[src/rtl/writeback_if.sv]
`default_nettype none
// +----------------------------------------------------------------------+
// | writeback_if : ALU/LSU result inputs and register-file write port     |
// | Rev 1.0                                                              |
// +----------------------------------------------------------------------+
interface writeback_if;
   logic        alu_valid;
   logic [4:0]  alu_rd;
   logic [31:0] alu_data;
   logic        lsu_valid;
   logic [4:0]  lsu_rd;
   logic [31:0] lsu_data;
   logic        lsu_ready;
   logic        wr_en;
   logic [4:0]  wr_addr;
   logic [31:0] wr_data;
   logic [31:0] pending;

   modport master (
      output alu_valid, alu_rd, alu_data, lsu_valid, lsu_rd, lsu_data,
      input  lsu_ready, wr_en, wr_addr, wr_data, pending
   );

   modport slave (
      input  alu_valid, alu_rd, alu_data, lsu_valid, lsu_rd, lsu_data,
      output lsu_ready, wr_en, wr_addr, wr_data, pending
   );
endinterface
`default_nettype wire

[src/rtl/writeback_unit.sv]
`default_nettype none
// +----------------------------------------------------------------------+
// | writeback_unit : arbitrates ALU and buffered LSU results onto the     |
// | register-file write port. Optional bypass outputs: WB_FORWARD_EN.     |
// | Rev 1.0                                                              |
// +----------------------------------------------------------------------+
module writeback_unit #(
   parameter int FIFO_DEPTH = 2
) (
   input  wire logic        clk,
   input  wire logic        rst_n,
   writeback_if.slave       bus
`ifdef WB_FORWARD_EN
   ,
   input  wire logic [4:0]  fwd_rs1,
   input  wire logic [4:0]  fwd_rs2,
   output logic             fwd1_hit,
   output logic             fwd2_hit,
   output logic [31:0]      fwd1_data,
   output logic [31:0]      fwd2_data
`endif
);
   localparam int PTR_W = $clog2(FIFO_DEPTH);
   localparam int CNT_W = $clog2(FIFO_DEPTH + 1);
   localparam logic [CNT_W-1:0] DEPTH_CNT = CNT_W'(FIFO_DEPTH);
   localparam logic [PTR_W-1:0] LAST_PTR  = PTR_W'(FIFO_DEPTH - 1);

   logic [PTR_W-1:0] rd_ptr_q, rd_ptr_d;
   logic [PTR_W-1:0] wr_ptr_q, wr_ptr_d;
   logic [CNT_W-1:0] count_q, count_d;
   logic [4:0]       buf_rd_q   [FIFO_DEPTH];
   logic [4:0]       buf_rd_d   [FIFO_DEPTH];
   logic [31:0]      buf_data_q [FIFO_DEPTH];
   logic [31:0]      buf_data_d [FIFO_DEPTH];
   logic             wr_en_q, wr_en_d;
   logic [4:0]       wr_addr_q, wr_addr_d;
   logic [31:0]      wr_data_q, wr_data_d;
   logic [31:0]      pending_q, pending_d;
   logic [PTR_W-1:0] scan_idx;

   logic lsu_ready;
   logic alu_sel;
   logic push;
   logic pop;

   // Ready depends only on the registered count, so no input reaches it.
   assign lsu_ready = (count_q < DEPTH_CNT);
   assign alu_sel   = bus.alu_valid && (bus.alu_rd != 5'd0);
   assign push      = bus.lsu_valid && lsu_ready;
   assign pop       = !alu_sel && (count_q != '0);

   always_comb begin
      rd_ptr_d   = rd_ptr_q;
      wr_ptr_d   = wr_ptr_q;
      count_d    = count_q;
      buf_rd_d   = buf_rd_q;
      buf_data_d = buf_data_q;
      wr_en_d    = 1'b0;
      wr_addr_d  = wr_addr_q;
      wr_data_d  = wr_data_q;
      pending_d  = '0;
      scan_idx   = '0;

      if (push) begin
         buf_rd_d[wr_ptr_q]   = bus.lsu_rd;
         buf_data_d[wr_ptr_q] = bus.lsu_data;
         wr_ptr_d             = (wr_ptr_q == LAST_PTR) ? '0 : wr_ptr_q + 1'b1;
      end

      if (alu_sel) begin
         wr_en_d   = 1'b1;
         wr_addr_d = bus.alu_rd;
         wr_data_d = bus.alu_data;
      end else if (pop) begin
         // A head beat targeting x0 consumes its slot but never writes.
         if (buf_rd_q[rd_ptr_q] != 5'd0) begin
            wr_en_d   = 1'b1;
            wr_addr_d = buf_rd_q[rd_ptr_q];
            wr_data_d = buf_data_q[rd_ptr_q];
         end
         rd_ptr_d = (rd_ptr_q == LAST_PTR) ? '0 : rd_ptr_q + 1'b1;
      end

      case ({push, pop})
         2'b10:   count_d = count_q + 1'b1;
         2'b01:   count_d = count_q - 1'b1;
         default: count_d = count_q;
      endcase

      // Pending mirrors the next buffer contents, which covers coincident push/pop.
      for (int k = 0; k < FIFO_DEPTH; k++) begin
         scan_idx = rd_ptr_d + PTR_W'(k);
         if (CNT_W'(k) < count_d) begin
            pending_d[buf_rd_d[scan_idx]] = 1'b1;
         end
      end
      pending_d[0] = 1'b0;
   end

   always_ff @(posedge clk or negedge rst_n) begin
      if (!rst_n) begin
         rd_ptr_q  <= '0;
         wr_ptr_q  <= '0;
         count_q   <= '0;
         wr_en_q   <= 1'b0;
         wr_addr_q <= '0;
         wr_data_q <= '0;
         pending_q <= '0;
         for (int i = 0; i < FIFO_DEPTH; i++) begin
            buf_rd_q[i]   <= '0;
            buf_data_q[i] <= '0;
         end
      end else begin
         rd_ptr_q   <= rd_ptr_d;
         wr_ptr_q   <= wr_ptr_d;
         count_q    <= count_d;
         wr_en_q    <= wr_en_d;
         wr_addr_q  <= wr_addr_d;
         wr_data_q  <= wr_data_d;
         pending_q  <= pending_d;
         buf_rd_q   <= buf_rd_d;
         buf_data_q <= buf_data_d;
      end
   end

   assign bus.lsu_ready = lsu_ready;
   assign bus.wr_en     = wr_en_q;
   assign bus.wr_addr   = wr_addr_q;
   assign bus.wr_data   = wr_data_q;
   assign bus.pending   = pending_q;

`ifdef WB_FORWARD_EN
   assign fwd1_hit  = wr_en_q && (fwd_rs1 != 5'd0) && (wr_addr_q == fwd_rs1);
   assign fwd2_hit  = wr_en_q && (fwd_rs2 != 5'd0) && (wr_addr_q == fwd_rs2);
   assign fwd1_data = fwd1_hit ? wr_data_q : 32'd0;
   assign fwd2_data = fwd2_hit ? wr_data_q : 32'd0;
`endif
endmodule
`default_nettype wire

[src/flat_wrapper.sv]
// flat-port wrapper written by rule: the top's interface ports become plain ports
module writeback_unit_flat 
#(
   parameter int FIFO_DEPTH = 2
)
  (clk, rst_n, bus_alu_valid, bus_alu_rd, bus_alu_data, bus_lsu_valid, bus_lsu_rd, bus_lsu_data, bus_lsu_ready, bus_wr_en, bus_wr_addr, bus_wr_data, bus_pending);
  writeback_if bus_i ();
  input  wire logic clk;
  input  wire logic rst_n;
  input wire logic [$bits(bus_i.alu_valid)-1:0] bus_alu_valid;
  input wire logic [$bits(bus_i.alu_rd)-1:0] bus_alu_rd;
  input wire logic [$bits(bus_i.alu_data)-1:0] bus_alu_data;
  input wire logic [$bits(bus_i.lsu_valid)-1:0] bus_lsu_valid;
  input wire logic [$bits(bus_i.lsu_rd)-1:0] bus_lsu_rd;
  input wire logic [$bits(bus_i.lsu_data)-1:0] bus_lsu_data;
  output wire logic [$bits(bus_i.lsu_ready)-1:0] bus_lsu_ready;
  output wire logic [$bits(bus_i.wr_en)-1:0] bus_wr_en;
  output wire logic [$bits(bus_i.wr_addr)-1:0] bus_wr_addr;
  output wire logic [$bits(bus_i.wr_data)-1:0] bus_wr_data;
  output wire logic [$bits(bus_i.pending)-1:0] bus_pending;
  assign bus_i.alu_valid = bus_alu_valid;
  assign bus_i.alu_rd = bus_alu_rd;
  assign bus_i.alu_data = bus_alu_data;
  assign bus_i.lsu_valid = bus_lsu_valid;
  assign bus_i.lsu_rd = bus_lsu_rd;
  assign bus_i.lsu_data = bus_lsu_data;
  assign bus_lsu_ready = bus_i.lsu_ready;
  assign bus_wr_en = bus_i.wr_en;
  assign bus_wr_addr = bus_i.wr_addr;
  assign bus_wr_data = bus_i.wr_data;
  assign bus_pending = bus_i.pending;
  writeback_unit #(.FIFO_DEPTH(FIFO_DEPTH)) u_core (.clk(clk), .rst_n(rst_n), .bus(bus_i));
endmodule
[config.mk]
export PLATFORM = ihp-sg13g2
export DESIGN_NAME = writeback_unit_flat
export DESIGN_NICKNAME = d
export VERILOG_FILES = /design/src/rtl/writeback_if.sv /design/src/rtl/writeback_unit.sv /design/src/flat_wrapper.sv
export SDC_FILE = /design/constraint.sdc
export NUM_CORES = 1
export LEC_CHECK = 0
export ABC_AREA = 0
export ABC_CLOCK_PERIOD_IN_PS = 1600
export BUFFER_PORTS_ARGS = -buffer_cell sg13g2_buf_2
export CAP_MARGIN = 40
export CORE_UTILIZATION = 30
export DETAILED_ROUTE_END_ITERATION = 10
export GPL_TIMING_DRIVEN = 0
export PLACE_DENSITY_LB_ADDON = 0.1
export SLEW_MARGIN = 20
export SYNTH_ARGS = -nofsm -noshare
export SYNTH_HDL_FRONTEND = slang
export SYNTH_SLANG_ARGS = --single-unit
[constraint.sdc]
create_clock -name clk -period 1.6 [get_ports clk]
set_clock_uncertainty 0.05 [all_clocks]
set_input_delay 0.08 -clock clk [delete_from_list [all_inputs] [get_ports clk]]
set_output_delay 0.08 -clock clk [all_outputs]
set_load 0.02 [all_outputs]
==> reports/metrics.cfg <==
[run_status]
run_status = finished with violations
violations = fanout limit

[clocking]
cts_made_buffers = 49
cts_tree = done
clock_sink_count = 147
clock_latency_ns = 0.38
clk_pin_slew_ns = 0.03
clock-root-buffer = sg13g2_buf_8
clock_path_buffers = 3
cts_max_level = 5

[final_layout]
inserted_diodes = 0
post_route_cells_drive_above_1_share_pct = 28.3
design.final.nets = 1118
layout_common_cells = sg13g2_buf_2, sg13g2_dfrbpq_1, sg13g2_mux2_1
postLayoutCoreUtil_pct = 42.0
synthToLayoutAreaGrowth_pct = 37.0
fillers = 2679
layout_commonest_cell = sg13g2_buf_2

[detailed_routing]
drt-metal2-wl_mm = 18.8
metal4_wirelength_mm = 1.07
postRouteAntennaNets = 0
routed_metal3_length_mm = 16.1
drt-pass1-iter-count = 7
route.final.wire_length_mm = 36.0
wl_per_cell_um = 34.3
routed-via-count = 6589
vias_per_cell = 6.27
detail_route.drc_violations = 0
drtIter0Drc = 382

[logic_synthesis]
synth_area_mm2 = 0.0135
synthesis.nets = 769
post_synth_num_cell_types = 30
synth.largest_area_cell = sg13g2_dfrbpq_1
yosys_warnings = 1
ys_seq_area_share_pct = 53.5
post_synth_main_area_contributors = sg13g2_dfrbpq_1, sg13g2_mux2_1, sg13g2_a21oi_1
postSynthCellCount = 691
synth_area_per_cell_um2 = 19.5
yosys_reg_bits = 147
yosysTopAreaCellShare_pct = 53.5

[sta]
hold_viol = 0
final_critical_path_time_including_i_o_delays_and_setup_ns = 1.52
timing.setup.tns_ns = 0
slew_headroom_pct = 88.4
final.setup.worst_slack_ns = 0.0762
fin_hold_ws_ns = 0.0210
fmax_mhz = 656
fanout_violations = 1
slew_violations = 0
post-route-period-util_pct = 95.2
timing_worst_slew_pin_value_ns = 0.292
final-setup-viol-count = 0
grt_setup_unrepaired = false

[floorplan]
floorplan.rows = 55
ios = 149
design.core.area_mm2 = 0.0439
start_util_pct = 30.7
horizontal_extent_of_the_die_um = 247
die_height_um = 247
nWellTaps = 0
floorplan.die_area_mm2 = 0.0610

[critical_path]
timing.critical_path.fanout_max = 8
crit_path_start_kind = flop
path_common_cell = sg13g2_buf_8
cp.required_ns = 1.78
worstPathCellList = buf_8 > nand2b_2 > or2_1 > buf_8 > buf_8 > buf_4 > o21ai_1 > buf_2 > a221oi_1 > a21oi_1
slowest_delay_ns = 0.18
crit_type = reg -> reg
cp-end-kind = flop
critical-path-slowest-cell = sg13g2_dfrbpq_1
worstPathArrival_ns = 1.70

[power_and_ir_drop]
power.leakage_nw = 1730
vdd_drop_max_mv = 17.1
power_density_cells_mw_per_mm2 = 1030

[flow_run]
drv_cap = 0

[placed_design]
hpwl_mm = 27.6
port-buffer-count = 143
detailedPlace.worstSlack_ns = -0.489
gp_congestion = 0.498

[grt]
grt_first_pass_wirelength_mm = 53.9
first_global_vias = 7130
antenna_violations_before_repair = 0
largest_net_degree_at_the_start_of_global_routing = 17
grt_util_all_layers_pct = 7.82
grt.overflow.total = 0

[worst_hold_path]
min-delay-path-class = in -> reg

## critical path: cells and delay by family, from the launching register on
family,cells,cell delay [ns]
AND/OR/NAND/NOR,2,0.26
flip-flops,1,0.18
buffers and inverters,5,0.51
AO/OA/AOI/OAI,3,0.37
## registers in the layout, indices dropped and copies added (netlist names)
name                flops
u_core.buf_data_q      64
u_core.bus.wr_data     32
u_core.bus.pending     31
u_core.buf_rd_q        10
u_core.bus.wr_addr      5
u_core.count_q          2
u_core.bus.wr_en        1
u_core.rd_ptr_q         1
u_core.wr_ptr_q         1
## logic make-up after synthesis
| group | count (synthesis) | synth area share (%) |
|---|---|---|
| muxes | 120 | 16.2 |
| buffers and inverters | 84 | 5.67 |
| and+or+nand+nor | 146 | 9.55 |
| xor gates and xnor gates | 3 | 0.323 |
| DFF | 147 | 53.5 |
| AOI/OAI and AO/OA | 190 | 14.7 |
| other | 1 | 0.0539 |
## synthesized netlist by cell type, drive strengths merged
cell type,count
nor2,27
nor4,2
tielo,1
nand2,47
and2,1
xnor2,1
nand3b,2
o21ai,53
nor2b,36
a21o,3
inv,11
a21oi,70
buf,73
mux2,120
a22oi,33
xor2,2
a221oi,31
nand2b,5
or2,3
dfrbpq,147
nor3,9
nand4,10
nand3,4
## layout make-up
class                           instances  area (µm²)  share of cell area [%]
Timing Repair Buffer                  298        3350                    18.2
Clock inverter                         13        70.8                   0.384
Tie cell                                1        7.26                  0.0393
Sequential cell                       147        7200                    39.0
Clock buffer                           49        1500                    8.15
Buffer                                 73         724                    3.92
Inverter                               11        59.9                   0.325
Multi-Input combinational cell        459        5530                    30.0
## where the power goes
part	internal, mW	total (mW)	switching (mW)
Clock	2.99	4.35	1.36
Combinational	3.14	6.65	3.50
Sequential	7.47	7.98	0.506
## per-stage QoR
stage	instance area [µm²]	total power, mW	cells
CTS	18200	18.9	1042
floorplan	13500	12.0	691
global route	18500	19.9	1051
finish	18500	19.0	1051
global placement	14800	13.9	834
detailed placement	15200	14.2	900
## layer usage
layer   up-vias  track usage (%)  share of wire, %
Metal1     3321                -                 -
Metal2     3081             19.1                52
Metal3      185             12.6                45
Metal4        2            0.164               3.0
Metal5        -                0             0.056
## worst paths after layout
check	start	endpoint	slack, ns	cells after the start
max	u_core.count_q[1]	u_core.bus.pending[12]	0.08	10
min	bus_alu_valid	u_core.bus.wr_addr[2]	0.02	4
max reg2reg	u_core.count_q[1]	u_core.bus.pending[12]	0.08	10
min reg2reg	u_core.buf_data_q[51]	u_core.buf_data_q[51]	0.26	1
max in group asynchronous	rst_n	u_core.bus.pending[18]	0.58	5
min in group asynchronous	rst_n	u_core.bus.pending[7]	0.05	2
## timing repair
item	in CTS	in global routing
hold buffers	77	0
resized for setup	27	19
endpoints found under the setup margin	93	75
setup buffers	3	9
pin swaps	2	8
endpoints found under the hold margin	110	0
Note: power is estimated with default switching activity, not from simulation.
